<file path="config.mk">
export PLATFORM = ihp-sg13g2
export DESIGN_NAME = l2_arbiter
export DESIGN_NICKNAME = d
export VERILOG_FILES = /design/src/rtl/lc3b_types.sv /design/src/rtl/l2_arbiter_control.sv /design/src/rtl/l2_arbiter.sv
export SDC_FILE = /design/constraint.sdc
export NUM_CORES = 1
export LEC_CHECK = 0
export BUFFER_PORTS_ARGS = -buffer_cell sg13g2_buf_2
export CAP_MARGIN = 25
export CORE_AREA = 18 18 221 224
export CTS_CLUSTER_SIZE = 7
export DETAILED_ROUTE_END_ITERATION = 6
export DIE_AREA = 0 0 239 242
export GPL_ROUTABILITY_DRIVEN = 0
export GPL_TIMING_DRIVEN = 1
export MAX_ROUTING_LAYER = Metal4
export PLACE_DENSITY_LB_ADDON = 0.05
export SYNTH_ARGS = -nofsm -noshare
export SYNTH_HDL_FRONTEND = slang
export SYNTH_SLANG_ARGS = --single-unit
</file>
<file path="constraint.sdc">
create_clock -name clk -period 1.1 [get_ports clk]
set_input_delay 0.22 -clock clk [delete_from_list [all_inputs] [get_ports clk]]
set_output_delay 0.22 -clock clk [all_outputs]
set_load 0.01 [all_outputs]
</file>
<file path="src/rtl/lc3b_types.sv">
// Shared LC-3b memory-side types plus the L2 arbiter state encodings.
package lc3b_types;

  typedef logic [15:0]  lc3b_word;
  typedef logic [127:0] lc3b_line;

  typedef enum logic [1:0] {
    ARB_IDLE,
    ARB_SERVE_I,
    ARB_SERVE_D
  } l2_arb_state_t;

  typedef enum logic {
    SRC_I,
    SRC_D
  } arb_src_t;

endpackage

</file>
<file path="src/rtl/l2_arbiter_control.sv">
// Arbitration FSM: picks I or D from IDLE, holds the grant until the L2 responds,
// and remembers the last winner for round-robin tie-breaks.
module l2_arbiter_control
  import lc3b_types::*;
#(
  parameter bit RR_EN = 1'b1
) (
  input  logic clk,
  input  logic reset,
  input  logic ireq,
  input  logic dreq,
  input  logic l2_resp,
  output logic active,
  output logic sel_d
);

  l2_arb_state_t state_q, state_d;
  arb_src_t      last_grant_q, last_grant_d;

  always_ff @(posedge clk or posedge reset) begin
    if (reset) begin
      state_q      <= ARB_IDLE;
      last_grant_q <= SRC_I;
    end else begin
      state_q      <= state_d;
      last_grant_q <= last_grant_d;
    end
  end

  always_comb begin
    state_d      = state_q;
    last_grant_d = last_grant_q;
    case (state_q)
      ARB_IDLE: begin
        // A response seen here is spurious and deliberately ignored.
        if (ireq && dreq) begin
          if (RR_EN) state_d = (last_grant_q == SRC_I) ? ARB_SERVE_D : ARB_SERVE_I;
          else       state_d = ARB_SERVE_D;
        end else if (dreq) begin
          state_d = ARB_SERVE_D;
        end else if (ireq) begin
          state_d = ARB_SERVE_I;
        end
      end
      ARB_SERVE_I: begin
        if (l2_resp) begin
          state_d      = ARB_IDLE;
          last_grant_d = SRC_I;
        end
      end
      ARB_SERVE_D: begin
        if (l2_resp) begin
          state_d      = ARB_IDLE;
          last_grant_d = SRC_D;
        end
      end
      default: state_d = ARB_IDLE;
    endcase
  end

  assign active = (state_q != ARB_IDLE);
  assign sel_d  = (state_q == ARB_SERVE_D);

endmodule

</file>
<file path="src/rtl/l2_arbiter.sv">
// Shares the single L2 port between the L1 I-cache and D-cache; routing is purely
// combinational from the registered grant so the L2 strobe follows the grant cycle.
module l2_arbiter
  import lc3b_types::*;
#(
  parameter bit RR_EN = 1'b1
) (
  input  logic     clk,
  input  logic     reset,
  input  lc3b_word i_mem_addr,
  input  logic     i_mem_read,
  output lc3b_line i_mem_rdata,
  output logic     i_mem_resp,
  input  lc3b_word d_mem_addr,
  input  lc3b_line d_mem_wdata,
  input  logic     d_mem_read,
  input  logic     d_mem_write,
  output lc3b_line d_mem_rdata,
  output logic     d_mem_resp,
  output lc3b_word l2_mem_addr,
  output lc3b_line l2_mem_wdata,
  output logic     l2_mem_read,
  output logic     l2_mem_write,
  input  lc3b_line l2_mem_rdata,
  input  logic     l2_mem_resp
);

  logic active, sel_d;
  logic serve_i, serve_d;

  l2_arbiter_control #(.RR_EN(RR_EN)) u_control (
    .clk     (clk),
    .reset   (reset),
    .ireq    (i_mem_read),
    .dreq    (d_mem_read | d_mem_write),
    .l2_resp (l2_mem_resp),
    .active  (active),
    .sel_d   (sel_d)
  );

  assign serve_i = active & ~sel_d;
  assign serve_d = active & sel_d;

  always_comb begin
    l2_mem_addr  = '0;
    l2_mem_wdata = '0;
    l2_mem_read  = 1'b0;
    l2_mem_write = 1'b0;
    if (serve_d) begin
      l2_mem_addr  = d_mem_addr;
      l2_mem_wdata = d_mem_wdata;
      l2_mem_read  = d_mem_read;
      l2_mem_write = d_mem_write;
    end else if (serve_i) begin
      l2_mem_addr  = i_mem_addr;
      l2_mem_read  = i_mem_read;
    end
  end

  // Data is broadcast; each requester qualifies it with its own resp.
  assign i_mem_rdata = l2_mem_rdata;
  assign d_mem_rdata = l2_mem_rdata;
  assign i_mem_resp  = serve_i & l2_mem_resp;
  assign d_mem_resp  = serve_d & l2_mem_resp;

endmodule

</file>
* Word-level counts from Yosys, hierarchy flattened
Index checks and enable logic that the tools add are counted.
** Storage, ports and cells
- Output and inout port bits :: 404
- Word-level logic and storage cells :: 36
- Register bits :: 3
** Operators by class
- Bitwise gates (word level) :: 6
- Reduce and logical (&&, ||, !) cells :: 7
- Mux-type cells :: 15
- Equality and inequality tests :: 6
** Operators by type and width (number)
- two-way mux 128 bit :: 1
- two-way mux 16 bit :: 2
- two-way mux 2 bit :: 5
- two-way mux 1 bit :: 5
- AND 1 bit :: 4
- != test 2 bit (second input constant) :: 2
- != test 4 x 2 -> 1 bit (second input constant) :: 1
- case mux 2 bit (2 select lines) :: 1
- nonzero test 2 bit :: 2
- AND reduction 3 bit :: 1
- equality test 2 x 1 -> 1 bit (second input constant) :: 1
- equality test 2 bit (second input constant) :: 1
- zero test 2 bit :: 1
- != test 2 x 1 -> 1 bit (second input constant) :: 1
- case mux 1 bit (2 select lines) :: 1
- AND reduction 2 bit :: 1
- OR reduction 2 bit :: 1
- logical AND 1 bit :: 1
- NOT 1 bit :: 1
- bitwise OR 1 bit :: 1

* Depth between registers and ports, before layout
- Word-level depth :: 5
- Gate-level depth with buffers :: 5
- Depth with buffers taken out :: 3

* Modules after synthesis
A second synthesis with hierarchy kept.
** Unflattened totals
- Cells, all modules :: 461
- Area total of the unflattened synthesis :: 4209.4 µm²
** Modules (own cells, without submodules)
- l2_arbiter :: instances 1, area each 3933.6 µm², cells each 443
- l2_arbiter_control :: instances 1, area each 275.8 µm², cells each 18

* Least setup slack after synthesis
Ideal clock, no wire load.
- Path type :: register to output
- Start point :: register u_control.state_q[1]
- End point :: output l2_mem_wdata[0]
- Buffers on the path :: 3
- Stages on the path, launching flop included :: 6
- Slack :: 0.237 ns
- Data arrival time :: 0.643 ns
- Path through :: dfrbpq_1 nor2b_2 buf_8 buf_16 buf_8 and2_1
** On the way
- Word-level cells in the longest chain between the ends :: 3
- Elaborated cells between the ends (all ways) :: 4
- Those cells by class :: eq/ne: 1; mux: 1; bitwise: 1; reduce/logical: 1
** Ends and longest elaborated chain
- from (decl) :: line l2_arbiter_control.sv:17 : l2_arb_state_t state_q, state_d;
- from (signal assigned) :: line l2_arbiter_control.sv:25 : state_q <= state_d;
- equality test 2 bit or nonzero test 2 bit (tied branches) :: line l2_arbiter_control.sv:62, l2_arbiter_control.sv:61
- AND 1 bit * :: line l2_arbiter.sv:42 : assign serve_d = active & sel_d;
- two-way mux 128 bit * :: line l2_arbiter.sv:49 : if (serve_d) begin
- to (decl) :: line l2_arbiter.sv:21 : output lc3b_line l2_mem_wdata,
Mark *: on every way between the ends. The rest lies on a longest branch, timed or not.

* Final worst setup path
- Start point :: register u_control.state_q[1]
- End point :: output l2_mem_addr[3]
** On the way
- Word-level cells in the longest chain between the ends :: 5
- Elaborated cells between the ends (all ways) :: 7
- Those cells by class :: eq/ne: 1; mux: 2; bitwise: 3; reduce/logical: 1
** Ends and longest elaborated chain
- equality test 2 bit :: line l2_arbiter_control.sv:62 : assign sel_d = (state_q == ARB_SERVE_D);
- NOT 1 bit :: line l2_arbiter.sv:41 : assign serve_i = active & ~sel_d;
- AND 1 bit :: line l2_arbiter.sv:41
- two-way mux 16 bit :: line l2_arbiter.sv:54 : end else if (serve_i) begin
- two-way mux 16 bit * :: line l2_arbiter.sv:49
- to (decl) :: line l2_arbiter.sv:20 : output lc3b_word l2_mem_addr,
Marks and branches as above.

==> insert_results.sql <==
INSERT INTO impl_metrics (metric_group, metric, value, unit) VALUES
('run_status', 'run_status', 'finished with violations', ''),
('run_status', 'violations', 'setup timing', ''),
('grt', 'antenna_found_initial', '0', ''),
('power_and_ir_drop', 'peak_supply_drop', '0.00615', 'V'),
('clock_network', 'cts_made_buffers', '3', ''),
('routing', 'vias', '2672', ''),
('layout', 'area.sequential', '147', 'sq um'),
('sta', 'number_of_max_fanout_violations_in_the_final_report', '0', ''),
('routing', 'detail_route.wl_per_cell', '41.5', 'um'),
('place', 'portBuffers', '313', ''),
('worst_hold_path', 'worst_hold_startpoint', 'i_mem_read', ''),
('worst_hold_path', 'whs_path_depth', '3', ''),
('layout', 'diodes', '0', ''),
('sta', 'finalSetupViolations', '88', ''),
('grt', 'first_global_vias', '3168', ''),
('sta', 'final_min_period_over_clock_period', '103', '%'),
('grt', 'grt.total_usage', '6.67', '%'),
('synthesis', 'ys.warnings.count', '1', ''),
('sta', 'timing_worst_slew_pin_value', '0.139', 'ns'),
('layout', 'post-route-cell-area', '5890', 'sq um'),
('floorplan', 'die_h', '242', 'um'),
('setup_path', 'critical_path_required', '0.88', 'ns'),
('layout', 'final_layout_net_count', '834', ''),
('layout', 'multi_input_comb_area', '1490', 'sq um'),
('routing', 'drt_iter0_markers', '111', ''),
('synthesis', 'syn-cell-area', '4000', 'sq um'),
('clock_network', 'cts_htree_levels', '1', ''),
('setup_path', 'reg2reg_depth', '4', ''),
('routing', 'wirelength', '22400', 'um'),
('worst_hold_path', 'min_path_type', 'in2reg', ''),
('setup_path', 'worstPathMaxFanout', '7', ''),
('routing', 'wl_metal4', '261', 'um'),
('floorplan', 'tapcell.inserted', '0', ''),
('synthesis', 'synth.ff_latch_count', '3', ''),
('sta', 'achievable-frequency', '0.880', 'GHz'),
('floorplan', 'initial_core_util', '9.68', '%'),
('sta', 'timing.final.max_slew_violations', '0', ''),
('routing', 'detailroute.wirelength.metal3', '13800', 'um'),
('setup_path', 'endpoint_kind', 'output pin', ''),
('floorplan', 'row_count', '54', ''),
('synthesis', 'synth_area_per_cell', '8.76', 'sq um'),
('clock_network', 'max-clock-path-buffers', '2', ''),
('routing', 'drt_pass1_iterations', '4', ''),
('sta', 'timing.final.crit_period', '1.14', 'ns'),
('floorplan', 'floorplan.die_area', '57800', 'sq um'),
('sta', 'timing.clock.skew', '0.0000461', 'ns'),
('sta', 'rsz0062_at_grt', 'yes', ''),
('sta', 'hold_viol_final', '0', ''),
('clock_network', 'tritoncts', 'done', ''),
('setup_path', 'critical_path_class', 'reg2out', ''),
('routing', 'drc_errors', '0', ''),
('floorplan', 'die_x', '239', 'um'),
('synthesis', 'post_synth_inst_count', '457', ''),
('clock_network', 'path_clk_slew', '0.02', 'ns'),
('layout', 'areaGrowthSynthToFinish', '47.2', '%'),
('setup_path', 'worstReg2RegEnd', 'u_control.state_q[0]$_DFFE_PP0P_', ''),
('synthesis', 'synthesis.nets', '751', ''),
('place', 'detailed_place.area', '4910', 'sq um'),
('sta', 'finalWorstSetupSlack', '-0.0361', 'ns'),
('job', 'max_cap_violation_count', '0', ''),
('worst_hold_path', 'whs_endpoint', 'u_control.state_q[0]$_DFFE_PP0P_', ''),
('synthesis', 'netlist-cell-type-count', '15', ''),
('layout', 'drive_gt1_share', '65.7', '%'),
('routing', 'final_antenna_net_count', '0', ''),
('sta', 'maxSlewHeadroom', '94.4', '%'),
('floorplan', 'design.portCount', '698', ''),
('place', 'post-dp-hpwl', '20800', 'um'),
('grt', 'grt_pass1_wl', '29600', 'um'),
('power_and_ir_drop', 'leakage', '2260', 'nW'),
('synthesis', 'seq_area_frac_synth', '3.67', '%'),
('grt', 'gr-total-overflow', '0', ''),
('clock_network', 'clk_latency', '0.12', 'ns'),
('layout', 'filler_cell_count', '3166', ''),
('setup_path', 'critPathArrivalTime', '0.92', 'ns'),
('clock_network', 'cts.sinks', '3', ''),
('layout', 'finalCoreUtilization', '14.3', '%'),
('routing', 'drt-metal2-wl', '8360', 'um'),
('power_and_ir_drop', 'power_density', '842', 'nW/um^2'),
('routing', 'post_drt_via_cell_ratio', '4.96', ''),
('setup_path', 'r2r_start', 'u_control.state_q[0]$_DFFE_PP0P_', ''),
('clock_network', 'number_of_hold_buffers_added_after_cts', '0', ''),
('setup_path', 'reg2reg_setup_slack', '0.28', 'ns'),
('floorplan', 'floorplan.core_area', '41300', 'sq um'),
('grt', 'maximum_number_of_pins_on_one_net_before_global_route_repair', '9', ''),
('clock_network', 'ctsRootBufferMaster', 'buf_8', ''),
('setup_path', 'critPathLaunchType', 'flop', '');
## cells by family after synthesis
logic type	count (synthesis)	synth area share [%]
buffers and inverters	294	59.2
AND/OR/NAND/NOR	141	32.0
AO/OA/AOI/OAI	19	5.06
flip-flops	3	3.67
## Yosys cell counts
cell type    n  area (sq um)
a22oi_1     17           184
and2_1     132          1200
buf_1      257          1870
buf_16       1          45.4
buf_2        3          27.2
buf_8       14           330
dfrbpq_1     3           147
inv_1       19           103
nand2b_1     2          18.1
nor2_1       2          14.5
nor2b_1      1          9.07
nor2b_2      1          12.7
nor3_1       1          9.07
nor4_1       2          21.8
o21ai_1      2          18.1
## timing repair
action / 4_1_cts / 5_1_grt
gates resized for setup: 56 / 30
endpoints found under the setup margin: 111 / 143
pin swaps: 33 / 54
setup buffers: 3 / 3
## critical path: stages (launching register included)
cell and delay, ns:
dfrbpq_1 0.17, nor2b_2 0.15, buf_8 0.13, buf_1 0.09, buf_8 0.08, a22oi_1 0.05
inv_1 0.04, buf_2 0.09
## how the worst max path moves through the flow
| stage | slack [ns] | endpoint | cells after the start | start |
|---|---|---|---|---|
| 2_1_floorplan | 0.24 | l2_mem_wdata[0] | 5 | u_control.state_q[1]$_DFFE_PP0P_ |
| 3_3_place_gp | -0.03 | l2_mem_addr[6] | 7 | u_control.state_q[1]$_DFFE_PP0P_ |
| 3_5_place_dp | -0.05 | l2_mem_addr[6] | 7 | u_control.state_q[1]$_DFFE_PP0P_ |
| 4_1_cts | -0.05 | l2_mem_wdata[73] | 6 | u_control.state_q[1]$_DFFE_PP0P_ |
| 5_1_grt | -0.12 | l2_mem_wdata[92] | 6 | u_control.state_q[1]$_DFFE_PP0P_ |
| 6_report | -0.04 | l2_mem_addr[3] | 7 | u_control.state_q[1]$_DFFE_PP0P_ |
## state kept, by name, summed over array words and instances (netlist names)
| register | flops |
|---|---|
| u_control.state_q | 2 |
| u_control.last_grant_q | 1 |
## routing by layer
metal / GRT usage [%] / up-vias / share of wire, %
Metal5: - / - / 0
Metal4: 0.296 / 0 / 1.2
Metal3: 10.9 / 71 / 62
Metal2: 7.61 / 1312 / 37
Metal1: - / 1289 / -
## metrics by stage
step | std cells | setup TNS, ns | hold slack [ns] | setup WS (ns) | power, mW
2_1_floorplan | 457 | 0 | 0.266 | 0.237 | 2.38
3_3_place_gp | 529 | -0.199 | 0.336 | -0.0289 | 3.53
3_5_place_dp | 529 | -0.420 | 0.325 | -0.0474 | 3.47
4_1_cts | 536 | -2.55 | 0.322 | -0.0503 | 4.54
5_1_grt | 539 | -10.54 | 0.347 | -0.125 | 5.36
6_report | 539 | -1.31 | 0.324 | -0.0361 | 4.97
## placed cells by master, fill, tap and decap left out, drive strengths merged
cell type,Yosys,final
a22oi,17,17
and2,132,132
buf,275,356
dfrbpq,3,3
inv,19,20
nand2b,2,2
nor2,2,2
nor2b,2,2
nor3,1,1
nor4,2,2
o21ai,2,2
## layout make-up
class,count,share of cell area (%)
inverter,19,1.75
multi-input combinational,160,25.3
clock buffer,3,1.20
timing repair buffer,353,69.2
sequential,3,2.49
clock inverter,1,0.0923
## report_power, final
part | internal [mW] | switching (mW)
clock network | 0.202 | 0.0462
logic | 2.70 | 1.78
registers | 0.216 | 0.0183
total | 3.12 | 1.84
(Power assumes the default switching activity.)
